## src/rtl/router_pkg.sv

```systemverilog
// Shared types and constants for the router output-lane receivers.
package router_pkg;

    localparam int unsigned ROUTER_PORTS = 16;
    localparam int unsigned BYTE_W       = 8;
    localparam int unsigned STAT_W       = 16;

    typedef enum logic {
        IDLE = 1'b0,
        RECV = 1'b1
    } rx_state_t;

    // One buffered byte plus its packet-boundary markers.
    typedef struct packed {
        logic [BYTE_W-1:0] data;
        logic              last;
        logic              short;
    } rx_entry_t;

endpackage

```

## src/rtl/router_port_rx_if.sv

```systemverilog
// Router lane input plus byte-side valid/ready output of one receiver.
interface router_port_rx_if;

    logic                          din;
    logic                          valid_n;
    logic                          frame_n;
    logic [router_pkg::BYTE_W-1:0] byte_o;
    logic                          last_o;
    logic                          short_o;
    logic                          byte_valid;
    logic                          byte_ready;

    // Receiver side.
    modport slave (
        input  din, valid_n, frame_n, byte_ready,
        output byte_o, last_o, short_o, byte_valid
    );

    // Lane driver / byte consumer side.
    modport master (
        output din, valid_n, frame_n, byte_ready,
        input  byte_o, last_o, short_o, byte_valid
    );

endinterface

```

## src/rtl/router_rx_fifo.sv

```systemverilog
// Synchronous FIFO of rx entries; push while full is accepted only with a same-cycle pop.
module router_rx_fifo
    import router_pkg::*;
#(
    parameter int unsigned DEPTH = 4
) (
    input  logic      clock,
    input  logic      reset_n,
    input  logic      push,
    input  logic      pop,
    input  rx_entry_t din,
    output rx_entry_t dout,
    output logic      full,
    output logic      empty
);

    localparam int unsigned PTR_W = $clog2(DEPTH);
    localparam int unsigned CNT_W = PTR_W + 1;

    rx_entry_t        mem [DEPTH];
    logic [PTR_W-1:0] wr_ptr;
    logic [PTR_W-1:0] rd_ptr;
    logic [CNT_W-1:0] count;
    logic [CNT_W-1:0] count_nxt;
    logic             do_push;
    logic             do_pop;

    assign do_pop  = pop && !empty;
    assign do_push = push && (!full || do_pop);
    assign dout    = mem[rd_ptr];

    // Occupancy after this edge.
    always_comb begin
        count_nxt = count;
        case ({do_push, do_pop})
            2'b10:   count_nxt = count + CNT_W'(1);
            2'b01:   count_nxt = count - CNT_W'(1);
            default: count_nxt = count;
        endcase
    end

    // Storage, pointers and registered full/empty flags.
    always_ff @(posedge clock or negedge reset_n) begin
        if (!reset_n) begin
            for (int i = 0; i < DEPTH; i++) begin
                mem[i] <= '0;
            end
            wr_ptr <= '0;
            rd_ptr <= '0;
            count  <= '0;
            full   <= 1'b0;
            empty  <= 1'b1;
        end else begin
            if (do_push) begin
                mem[wr_ptr] <= din;
                wr_ptr      <= wr_ptr + PTR_W'(1);
            end
            if (do_pop) begin
                rd_ptr <= rd_ptr + PTR_W'(1);
            end
            count <= count_nxt;
            full  <= (count_nxt == CNT_W'(DEPTH));
            empty <= (count_nxt == '0);
        end
    end

endmodule

```

## src/rtl/router_port_rx.sv

```systemverilog
// Router lane receiver: deserializes MSB-first bits into bytes and buffers them.
// Optional statistics counters are built when ROUTER_RX_STATS_EN is defined.
module router_port_rx
    import router_pkg::*;
#(
    parameter int unsigned DEPTH   = 4,
    parameter int unsigned LANE_ID = 0
) (
    input  logic              clock,
    input  logic              reset_n,
    router_port_rx_if.slave   port_if,
    output logic              ovf,
    output logic [STAT_W-1:0] pkt_count,
    output logic [STAT_W-1:0] drop_count
);

    localparam int unsigned        BCNT_W   = $clog2(BYTE_W);
    localparam logic [BCNT_W-1:0]  LAST_BIT = BCNT_W'(BYTE_W - 1);

    // Reject unusable configurations at elaboration.
    if ((LANE_ID >= ROUTER_PORTS) || (DEPTH < 2) || ((DEPTH & (DEPTH - 1)) != 0)) begin : g_bad_cfg
        $error("router_port_rx: DEPTH must be a power of two >= 2 and LANE_ID < ROUTER_PORTS");
    end

    rx_state_t         state;
    rx_state_t         state_nxt;
    logic [BYTE_W-1:0] sr;
    logic [BYTE_W-1:0] sr_shift_c;
    logic [BCNT_W-1:0] bit_cnt;
    logic              frame_n_q;
    logic              bit_c;
    logic              start_c;
    logic              push_c;
    logic              pop_c;
    logic              drop_c;
    logic              fifo_full;
    logic              fifo_empty;
    rx_entry_t         push_entry_c;
    rx_entry_t         head;

    assign bit_c      = !port_if.valid_n;
    // frame_n_q resets low so a packet already in flight is not mistaken for a start.
    assign start_c    = frame_n_q && !port_if.frame_n;
    assign sr_shift_c = {sr[BYTE_W-2:0], port_if.din};
    assign pop_c      = !fifo_empty && port_if.byte_ready;
    assign drop_c     = push_c && fifo_full && !pop_c;

    // FSM state register.
    always_ff @(posedge clock or negedge reset_n) begin
        if (!reset_n) begin
            state <= IDLE;
        end else begin
            state <= state_nxt;
        end
    end

    // FSM next state: open on a frame_n falling edge, close on the final bit.
    always_comb begin
        state_nxt = state;
        case (state)
            IDLE:    if (start_c) state_nxt = RECV;
            RECV:    if (bit_c && port_if.frame_n) state_nxt = IDLE;
            default: state_nxt = IDLE;
        endcase
    end

    // FSM outputs: push on a full byte or on the final bit, left-aligning partial bytes.
    always_comb begin
        push_c       = 1'b0;
        push_entry_c = '0;
        if ((state == RECV) && bit_c) begin
            if (port_if.frame_n) begin
                push_c             = 1'b1;
                push_entry_c.last  = 1'b1;
                push_entry_c.short = (bit_cnt != LAST_BIT);
            end else if (bit_cnt == LAST_BIT) begin
                push_c = 1'b1;
            end
        end
        push_entry_c.data = sr_shift_c << (LAST_BIT - bit_cnt);
    end

    // Shift register, bit counter and frame strobe history.
    always_ff @(posedge clock or negedge reset_n) begin
        if (!reset_n) begin
            sr        <= '0;
            bit_cnt   <= '0;
            frame_n_q <= 1'b0;
        end else begin
            frame_n_q <= port_if.frame_n;
            if (state == IDLE) begin
                if (start_c) begin
                    bit_cnt <= bit_c ? BCNT_W'(1) : '0;
                    if (bit_c) begin
                        sr <= sr_shift_c;
                    end
                end
            end else if (bit_c) begin
                sr      <= sr_shift_c;
                bit_cnt <= port_if.frame_n ? '0 : bit_cnt + BCNT_W'(1);
            end
        end
    end

    // Sticky overflow flag.
    always_ff @(posedge clock or negedge reset_n) begin
        if (!reset_n) begin
            ovf <= 1'b0;
        end else if (drop_c) begin
            ovf <= 1'b1;
        end
    end

    router_rx_fifo #(
        .DEPTH (DEPTH)
    ) u_fifo (
        .clock   (clock),
        .reset_n (reset_n),
        .push    (push_c),
        .pop     (pop_c),
        .din     (push_entry_c),
        .dout    (head),
        .full    (fifo_full),
        .empty   (fifo_empty)
    );

    assign port_if.byte_o     = head.data;
    assign port_if.last_o     = head.last;
    assign port_if.short_o    = head.short;
    assign port_if.byte_valid = !fifo_empty;

`ifdef ROUTER_RX_STATS_EN
    // Saturating packet and drop counters.
    always_ff @(posedge clock or negedge reset_n) begin
        if (!reset_n) begin
            pkt_count  <= '0;
            drop_count <= '0;
        end else begin
            if (push_c && push_entry_c.last && (pkt_count != '1)) begin
                pkt_count <= pkt_count + STAT_W'(1);
            end
            if (drop_c && (drop_count != '1)) begin
                drop_count <= drop_count + STAT_W'(1);
            end
        end
    end
`else
    assign pkt_count  = '0;
    assign drop_count = '0;
`endif

endmodule
```

## src/flat_wrapper.sv

```systemverilog
// flat-port wrapper written by rule: the top's interface ports become plain ports
module router_port_rx_flat import router_pkg::*;
#(
    parameter int unsigned DEPTH   = 4,
    parameter int unsigned LANE_ID = 0
)
  (clock, reset_n, ovf, pkt_count, drop_count, port_if_din, port_if_valid_n, port_if_frame_n, port_if_byte_ready, port_if_byte_o, port_if_last_o, port_if_short_o, port_if_byte_valid);
  router_port_rx_if port_if_i ();
  input  logic clock;
  input  logic reset_n;
  output logic ovf;
  output logic [STAT_W-1:0] pkt_count;
  output logic [STAT_W-1:0] drop_count;
  input wire logic [$bits(port_if_i.din)-1:0] port_if_din;
  input wire logic [$bits(port_if_i.valid_n)-1:0] port_if_valid_n;
  input wire logic [$bits(port_if_i.frame_n)-1:0] port_if_frame_n;
  input wire logic [$bits(port_if_i.byte_ready)-1:0] port_if_byte_ready;
  output wire logic [$bits(port_if_i.byte_o)-1:0] port_if_byte_o;
  output wire logic [$bits(port_if_i.last_o)-1:0] port_if_last_o;
  output wire logic [$bits(port_if_i.short_o)-1:0] port_if_short_o;
  output wire logic [$bits(port_if_i.byte_valid)-1:0] port_if_byte_valid;
  assign port_if_i.din = port_if_din;
  assign port_if_i.valid_n = port_if_valid_n;
  assign port_if_i.frame_n = port_if_frame_n;
  assign port_if_i.byte_ready = port_if_byte_ready;
  assign port_if_byte_o = port_if_i.byte_o;
  assign port_if_last_o = port_if_i.last_o;
  assign port_if_short_o = port_if_i.short_o;
  assign port_if_byte_valid = port_if_i.byte_valid;
  router_port_rx #(.DEPTH(DEPTH), .LANE_ID(LANE_ID)) u_core (.clock(clock), .reset_n(reset_n), .port_if(port_if_i), .ovf(ovf), .pkt_count(pkt_count), .drop_count(drop_count));
endmodule
```

## config.mk

```make
export PLATFORM = asap7
export DESIGN_NAME = router_port_rx_flat
export DESIGN_NICKNAME = d
export VERILOG_FILES = /design/src/rtl/router_pkg.sv /design/src/rtl/router_port_rx_if.sv /design/src/rtl/router_rx_fifo.sv /design/src/rtl/router_port_rx.sv /design/src/flat_wrapper.sv
export SDC_FILE = /design/constraint.sdc
export NUM_CORES = 1
export LEC_CHECK = 0
export ABC_AREA = 0
export BUFFER_PORTS_ARGS = -buffer_cell BUFx2_ASAP7_75t_R
export CAP_MARGIN = 15
export CORE_ASPECT_RATIO = 0.7
export CORE_UTILIZATION = 50
export CORNER = BC
export DETAILED_ROUTE_END_ITERATION = 12
export GPL_TIMING_DRIVEN = 0
export PLACE_DENSITY = 0.84
export SETUP_SLACK_MARGIN = 10.0
export SLEW_MARGIN = 20
export SYNTH_ARGS = -nofsm -noshare
export SYNTH_HDL_FRONTEND = slang
export SYNTH_SLANG_ARGS = --single-unit
```

## constraint.sdc

```tcl
# times in ps, capacitances in fF
create_clock -name clock -period 255 [get_ports clock]
set_input_delay 38.25 -clock clock [delete_from_list [all_inputs] [get_ports clock]]
set_output_delay 38.25 -clock clock [all_outputs]
set_load 5 [all_outputs]
```

# Word-level counts from Yosys, hierarchy flattened
# Cells that the tools add are included.
dict set report word_totals {
  ff_bits 63
  latchBits 0
  ramBits 0
  romBits 0
  out_inout_bits 44
  elab_cells 82
  mem_count 0
}
dict set report classes {
  n_addsub 6
  multipliers 0
  n_div 0
  order_cmp 3
  eq_ne 6
  shift 1
  muxes 23
  bitwise_logic 3
  n_reduce_logical 18
}
# cell n
set op_table {}
lappend op_table {{40-bit bitwise mux} 1}
lappend op_table {{10-bit two-way mux} 3}
lappend op_table {{8-bit two-way mux} 3}
lappend op_table {{10-bit binary-select mux with 2-bit select} 1}
lappend op_table {{10-bit demux with 2-bit select} 1}
lappend op_table {{3-bit two-way mux} 4}
lappend op_table {{1-bit logical AND} 9}
lappend op_table {{8-bit by 3-bit left shift with 8-bit output} 1}
lappend op_table {{3-bit by 1-bit adder with 3-bit output (second input constant)} 2}
lappend op_table {{3-bit equality test (second input constant)} 2}
lappend op_table {{3-bit greater-or-equal comparator (second input constant)} 2}
lappend op_table {{1-bit two-way mux} 6}
lappend op_table {{2-bit inverter with 3-bit output} 2}
lappend op_table {{3-bit case mux with 2 select lines} 1}
lappend op_table {{1-bit logical NOT} 5}
lappend op_table {{2-bit by 1-bit adder with 2-bit output (second input constant)} 2}
lappend op_table {{2-bit two-way mux} 2}
lappend op_table {{3-bit logical NOT} 1}
lappend op_table {{3-bit by 1-bit less-than comparator with 1-bit output (second input constant)} 1}
lappend op_table {{3-bit inequality test (second input constant)} 1}
lappend op_table {{3-bit by 1-bit subtractor with 3-bit output (second input constant)} 1}
lappend op_table {{3-bit subtractor (first input constant)} 1}
lappend op_table {{2-bit by 1-bit equality test with 1-bit output (second input constant)} 1}
lappend op_table {{2-bit equality test (second input constant)} 1}
lappend op_table {{other kinds (6)} 6}

# Depth between registers and ports, before layout
# Gate-level depths: netlist (run 1).
dict set report logic_depth {
  word_depth 8
  mapped_depth 8
  depth_no_buf 7
}

# Cells and area by module
# Synthesis (run 1) repeated with hierarchy kept, for this count alone.
dict set report unflattened {
  hier_cells 407
  hier_area_um2 54.033
}
# mod n_inst cells_each area_each_um2 seq_area_each_um2
set modules_own_cells {}
lappend modules_own_cells {router_rx_fifo 1 263 37.864 18.575}
lappend modules_own_cells {router_port_rx 1 144 16.169 4.928}

# Worst setup path after synthesis (run 1)
# Ideal clock, no wire load.
dict set report synth_timing {
  path_type {flip-flop to flip-flop}
  from {register u_core.u_fifo.empty}
  to {register u_core.u_fifo.empty}
  setup_ps 14.6
  arrival_time_ps 223.8
  required_ps 240.4
  slack_ps 16.5
  path_stages_with_launch 8
  path_buffers 0
  cell_sequence {DFFASRHQNx1 OA211x2 AO31x2 FAx1 NOR3x1 AO32x1 XOR2x2 AND2x2}
}
dict set report synth_between {
  elab_chain_len 8
  elab_cells_between_ends 9
  cone_classes {eq/ne (2); mux (1); reduce/logical (6)}
}
# item line_no
set synth_lines {}
lappend synth_lines {{start: declaration} router_rx_fifo.sv:14} ;# output logic empty
lappend synth_lines {{start signal: assignment} router_rx_fifo.sv:63} ;# empty <= (count_nxt == '0);
lappend synth_lines {{1-bit logical NOT *} {router_rx_fifo.sv:28, router_port_rx.sv:45}}
lappend synth_lines {{1-bit logical AND} router_port_rx.sv:45} ;# assign pop_c = !fifo_empty && port_if.byte_ready;
lappend synth_lines {{1-bit logical AND *} router_rx_fifo.sv:28} ;# assign do_pop = pop && !empty;
lappend synth_lines {{1-bit logical OR} router_rx_fifo.sv:29} ;# assign do_push = push && (!full || do_pop);
lappend synth_lines {{1-bit logical AND} router_rx_fifo.sv:29}
lappend synth_lines {{2-bit by 1-bit equality test with 1-bit output / 2-bit equality test (equally long branches)} router_rx_fifo.sv:35} ;# case ({do_push, do_pop})
lappend synth_lines {{3-bit case mux with 2 select lines *} router_rx_fifo.sv:35}
lappend synth_lines {{3-bit logical NOT *} router_rx_fifo.sv:63}
# Mark *: on every way between the ends. The rest lies on a longest branch, timed or not.
# A chain may end at the register's enable or synchronous reset.

# Worst setup path after layout (run 1)
dict set report layout_timing {
  from {register u_core.bit_cnt[2]}
  to {register u_core.u_fifo.empty}
}
dict set report layout_between {
  elab_chain_len 8
  elab_cells_between_ends 9
  cone_classes {eq/ne (3); mux (4); reduce/logical (2)}
}
# item line_no
set layout_lines {}
lappend layout_lines {{start: declaration} router_port_rx.sv:29} ;# logic [BCNT_W-1:0] bit_cnt;
lappend layout_lines {{start signal: assignment} router_port_rx.sv:93} ;# bit_cnt <= bit_c ? BCNT_W'(1) : '0;
lappend layout_lines {{start signal: assignment} router_port_rx.sv:100} ;# bit_cnt <= port_if.frame_n ? '0 : bit_cnt + BCNT_W'(1);
lappend layout_lines {{3-bit equality test *} router_port_rx.sv:76} ;# end else if (bit_cnt == LAST_BIT) begin
lappend layout_lines {{1-bit two-way mux *} router_port_rx.sv:76}
lappend layout_lines {{1-bit two-way mux *} router_port_rx.sv:72} ;# if (port_if.frame_n) begin
lappend layout_lines {{1-bit two-way mux *} router_port_rx.sv:71} ;# if ((state == RECV) && bit_c) begin
lappend layout_lines {{1-bit logical AND *} router_rx_fifo.sv:29}
lappend layout_lines {{2-bit by 1-bit equality test with 1-bit output / 2-bit equality test (equally long branches)} router_rx_fifo.sv:35}
lappend layout_lines {{3-bit case mux with 2 select lines *} router_rx_fifo.sv:35}
lappend layout_lines {{3-bit logical NOT *} router_rx_fifo.sv:63}
# Marked as above.

==> run metrics, run 1 <==
WP data arrival 272 ps; clock-pin slew on the worst setup and hold paths 16 ps; Synth area leaders DFFASRHQNx1, AO21x1, BUFx2, AND2x2, NAND2x1; fillers 587; commonest cells after routing, fill and taps aside BUFx2, DFFASRHQNx1, TIEHIx1, AO21x1, INVx1; CP endpoint kind register; Remaining Overflow, GRT 0; power density cells 30,400 mW/mm²; Post-Syn Area 55.2 µm²; CTS tree done; WP data required 288 ps; M4 routed WL 124 µm; switching share of power 38.7%; Slew headroom 34.0%; pin count of the biggest net entering global routing 63; Worst-Margin Slew 211 ps; Adder-Cell Fraction of Synth Area 0.370%; DRC viols 0; worst slack, placed 16.9 ps; Clock Path Buffers 2; multi-input logic area 25.0 µm²; clock root buffer BUFx4; Core Util, Final 59.7%; Comb pwr share 50.9%; via-per-instance ratio 6.34; sequential share of power 31.9%; maximum VDD drop 0.00641 V; initial DRC count 98; synthesized area per cell 0.138 µm²; clock latency on the worst-skew pair 46 ps; setup violators final 0; Post-Route WL 991 µm; Routed Antenna Nets 0; worst-path fanout max 8; DR top layer M5; Pint 1210 µW; NetSw 760 µW; Cells after Synth 399; routed length on M2 372 µm; DIE WIDTH 14.6 µm; final net count 528; IO Port Bufs 17; core area 108 µm²; post-synthesis async set-or-reset flop share 100%; Die Ht 10.8 µm; Compound-Gate Fraction of Synth Area 24.0%; setup ws final 15.6 ps; Lkg Pwr 0.0336 µW; commonest non-fill, non-tap cell in the layout BUFx2; Ys Warns 1; status finished, final reports clean; Clock Skew 3.04 ps; Simple-Gate Fraction of Synth Area 19.5%; share of layout cells above drive strength 1 35.0%; drt first pass iters 4; top_reg_cell synth DFFASRHQNx1; post-synthesis xor/xnor area fraction 1.45%; Clock Power Share 17.1%; largest family of logic cells by synthesized area compound AO/OA/AOI/OAI gates; total CTS buffers 9; antenna fix cells 0; number of global-route vias before repair 3,392; I/O pin total 50; drt wl/cell 1.68 µm; Core Rows 32; via count 3,741; routability cong. 0.541; area added between synthesis and finish 17.1%; Setup Crit Path Kind reg2reg; Synth top area share 42.6%; Initial Utilization 51.0%; Final min period 239 ps; Fin Setup TNS 0 ps; Yosys cell types 42; RSZ-0062 raised after global routing no; reported max-cap violation count 0; HPWL Detailed 719 µm; clock tree sinks 62; FF+latch area 23.5 µm²; fin. max-slew vios 0; Tcrit/Tclk final 93.9%; H-tree depth 3; gr usage total 8.19%; register area share after synthesis 42.6%; worst hold path type in2reg; final count of hold timing violations 0; M3 WL 460 µm; leading area contributor after synthesis DFFASRHQNx1; first-pass GRT wire length 1620 µm; Max Clk Rate 4.18 GHz; register bit count reported by yosys 62; startpoint types register; Die ar. 157 µm²
==> power groups by stage <==
stage | clock network [µW] | registers (µW) | logic, µW
after floorplan | 0 | 627 | 854
after detailed placement | 0 | 637 | 993
final | 337 | 627 | 1000
after global placement | 0 | 633 | 982
after CTS | 340 | 628 | 997
after global routing | 351 | 636 | 1040
==> Yosys cell counts, types with 2 or more instances <==
cell	n
AND2x2	30
AND3x1	5
AO21x1	53
AO21x2	4
AO32x1	2
AOI211x1	4
AOI21x1	13
BUFx2	46
BUFx6f	5
DFFASRHQNx1	62
INVx1	38
NAND2x1	29
NAND3x2	2
NOR2x1	28
OA211x2	17
OA21x2	22
OAI21x1	4
OR2x2	4
OR3x1	5
XNOR2x2	4
==> sequential cells by signal, indices dropped and copies added (netlist names), 2 cells and up <==
signal                count
u_core.bit_cnt            3
u_core.sr                 7
u_core.u_fifo.count       3
u_core.u_fifo.mem        40
u_core.u_fifo.rd_ptr      2
u_core.u_fifo.wr_ptr      2
==> per-stage QoR <==
stage | hold slack, ps | power, µW | instances | cell area, µm²
floorplan | 12.5 | 1480 | 491 | 59.2
global placement | 37.1 | 1610 | 572 | 62.3
detailed placement | 37.2 | 1630 | 572 | 62.3
CTS | 6.69 | 1960 | 589 | 64.5
global route | 5.64 | 2030 | 590 | 64.7
finish | 8.01 | 1970 | 590 | 64.7
==> critical path: stages (launching register included) <==
cell and delay [ps]:
DFFASRHQNx1 49, BUFx16f 21, OR3x1 27, AO31x2 22, FAx1 23, NOR3x1 15, AO32x1 26, XOR2x2 28
AND2x2 15
==> kinds of logic after synthesis <==
logic type	Yosys count
other	2
flip-flops	62
XOR/XNOR	5
AO/OA/AOI/OAI	125
AND/OR/NAND/NOR	111
buffers and inverters	93
adder cells (fa/ha/maj)	1
==> per-layer routing <==
| layer | track usage (%) | vias up |
|---|---|---|
| M1 | - | 1426 |
| M2 | 19.2 | 2010 |
| M3 | 15.4 | 262 |
| M4 | 3.41 | 43 |
| M5 | 2.12 | 0 |
| M6 | 0 | 0 |
| M7 | 0 | - |
==> path summary, 6_finish.rpt <==
path	from	to	slack (ps)	depth (start not counted)
worst min-delay path	port_if_frame_n	u_core.frame_n_q	8	2
worst max register to register	u_core.bit_cnt[2]	u_core.u_fifo.empty	16	8
worst max-delay path	u_core.bit_cnt[2]	u_core.u_fifo.empty	16	8
worst min register to register	u_core.ovf	u_core.ovf	38	1
max in group asynchronous	reset_n	u_core.u_fifo.empty	141	1
min in group asynchronous	reset_n	u_core.u_fifo.mem[10]	29	1
==> final cells by class <==
class,instances,area share (%)
Tie cell,94,6.36
Timing Repair Buffer,19,2.16
Clock buffer,15,3.16
Multi-Input combinational cell,242,38.7
Buffer,55,7.71
Tap cell,64,2.89
Sequential cell,62,36.3
Clock inverter,1,0.113
Inverter,38,2.57
==> what timing repair did <==
item	4_1_cts	5_1_grt
hold buffers	1	0
setup buffers	0	1
hold endpoints to repair	1	0
pin swaps	0	2
setup endpoints to repair	9	8
gates resized for setup	1	2
Power figures use the tool's default switching activity.
==> run 2: changes to the inputs <==
- CORE_UTILIZATION: 50 -> 35
- PLACE_DENSITY: 0.84 -> 0.66
==> run 2 against run 1 <==
  * Routed wire length increased by 7.3%
  * Core utilization decreased by 18 points
  * Combinational power about the same
  * Clock power decreased by 17%
  * Design area about the same
  * Total power decreased by 2.9%
  * Die area increased by 35%
  * Global-route usage decreased by 1.8 points
  * Count of clock-buffer cells in the layout decreased by 5
  * Clock skew decreased by 0.077 ps
==> run metrics, run 2 (same netlist as run 1, synthesis figures left out) <==
NetSw 780 µW; number of global-route vias before repair 3,435; startpoint types register; power density cells 29,500 mW/mm²; first-pass GRT wire length 1700 µm; Buffers & Inverters on Critical Path 1; maximum VDD drop 0.00787 V; Clock Path Buffers 2; fin area 64.7 µm²; drt first pass iters 4; antenna fix cells 0; max FFs per register 40; reported max-cap violation count 0; Max stage delay on crit path 50 ps; Tcrit/Tclk final 93.3%; final count of hold timing violations 0; initial DRC count 94; Remaining Overflow, GRT 0; Final min period 238 ps; clock-pin slew on the worst setup and hold paths 17 ps; Worst path slowest cell DFFASRHQNx1; Die Ht 12.5 µm; worst hold path type in2reg; Clock Skew 2.97 ps; pin count of the biggest net entering global routing 63; CP endpoint kind register; via-per-instance ratio 6.20; H-tree depth 3; Slew headroom 34.4%; gr usage total 6.38%; sequential share of power 32.9%; share of layout cells above drive strength 1 35.1%; Comb pwr share 52.5%; Setup Crit Path Kind reg2reg; WP data required 291 ps; Die ar. 213 µm²; CTS tree done; routability cong. 0.539; Clock Power Share 14.7%; RSZ-0062 raised after global routing yes; CP delay by family, top simple AND/OR/NAND/NOR gates; DIE WIDTH 17.0 µm; Max Clk Rate 4.20 GHz; switching share of power 40.9%; fin. max-slew vios 0; WP data arrival 274 ps; setup violators final 0; clock tree sinks 62; drt wl/cell 1.76 µm; cell-by-cell trace of the critical path BUFx16f -> OR3x1 -> AO31x2 -> FAx1 -> NOR3x1 -> AO32x1 -> XOR2x2 -> AND2x2; via count 3,737; Lkg Pwr 0.0333 µW; total CTS buffers 9; Post-Route WL 1060 µm; IO Port Bufs 17; Core Rows 38; DRC viols 0; status finished, final reports clean; HPWL Detailed 772 µm; Routed Antenna Nets 0; Initial Utilization 36.0%; core area 153 µm²; final net count 529; Fin Setup TNS 0 ps; clock root buffer BUFx4; area added between synthesis and finish 17.2%; placed inst area 62.7 µm²; Pint 1130 µW; worst-path fanout max 8; I/O pin total 50; Worst-Margin Slew 210 ps; commonest cells after routing, fill and taps aside BUFx2, DFFASRHQNx1, TIEHIx1, AO21x1, INVx1; largest registers u_core.u_fifo.mem: 40 flops, u_core.sr: 7 flops; clock latency on the worst-skew pair 47 ps; Reg with most FFs u_core.u_fifo.mem
==> run 2: worst reg2reg max path, stage by stage, from the launching register on <==
cell and delay, ps:
DFFASRHQNx1 50, BUFx16f 21, OR3x1 27, AO31x2 22, FAx1 25, NOR3x1 12
AO32x1 26, XOR2x2 28, AND2x2 15
==> run 2: metal layers <==
metal / vias up / GRT usage (%) / wire, µm
M2: 2068 / 15.3 / 450
M6: 0 / 0 / 0
M1: 1428 / - / -
M7: - / 0 / 0
M3: 199 / 12.1 / 485
M4: 42 / 2.23 / 89
M5: 0 / 1.63 / 38
==> run 2: power by group through the flow <==
stage | logic, µW | clock network (µW) | registers [µW]
finish | 1000 | 280 | 627
global route | 1050 | 296 | 635
CTS | 1000 | 284 | 628
detailed placement | 998 | 0 | 637
global placement | 989 | 0 | 635
floorplan | 854 | 0 | 627
==> run 2: layout make-up <==
type / instances / area, µm²
fillers: 806 / 88.8
repair buffers: 20 / 1.49
flip-flops and latches: 62 / 23.5
multi-input cells: 242 / 25.0
tie cells: 94 / 4.11
well taps: 76 / 2.22
inverters: 38 / 1.66
clock buffers: 10 / 1.15
clock inverters: 6 / 0.525
plain buffers: 55 / 5.02
==> run 2: final timing paths <==
path	startpoint	to	slack (ps)	depth (start not counted)
worst min register to register	u_core.ovf	u_core.ovf	37	1
worst max-delay path	u_core.bit_cnt[2]	u_core.u_fifo.empty	17	8
min in group asynchronous	reset_n	u_core.u_fifo.mem[32]	30	1
worst min-delay path	port_if_frame_n	u_core.frame_n_q	7	2
worst max register to register	u_core.bit_cnt[2]	u_core.u_fifo.empty	17	8
max in group asynchronous	reset_n	u_core.u_fifo.empty	141	1
==> run 2: timing repair <==
item	4_1_cts	5_1_grt
setup buffers	0	2
hold buffers	1	0
resized for setup	1	3
pin swaps	0	3
hold endpoints to repair	1	0
endpoints found under the setup margin	9	10
==> run 2: stage by stage <==
step	total power (µW)	utilization, %	setup WS (ps)	std cells	hold WS [ps]
2_1_floorplan	1480	-	16.5	491	12.5
3_3_place_gp	1620	40.8	16.0	584	37.5
3_5_place_dp	1640	40.8	13.0	584	37.9
4_1_cts	1910	42.0	10.3	601	6.62
5_1_grt	1980	42.2	9.85	603	5.60
6_report	1910	42.2	17.2	603	7.22
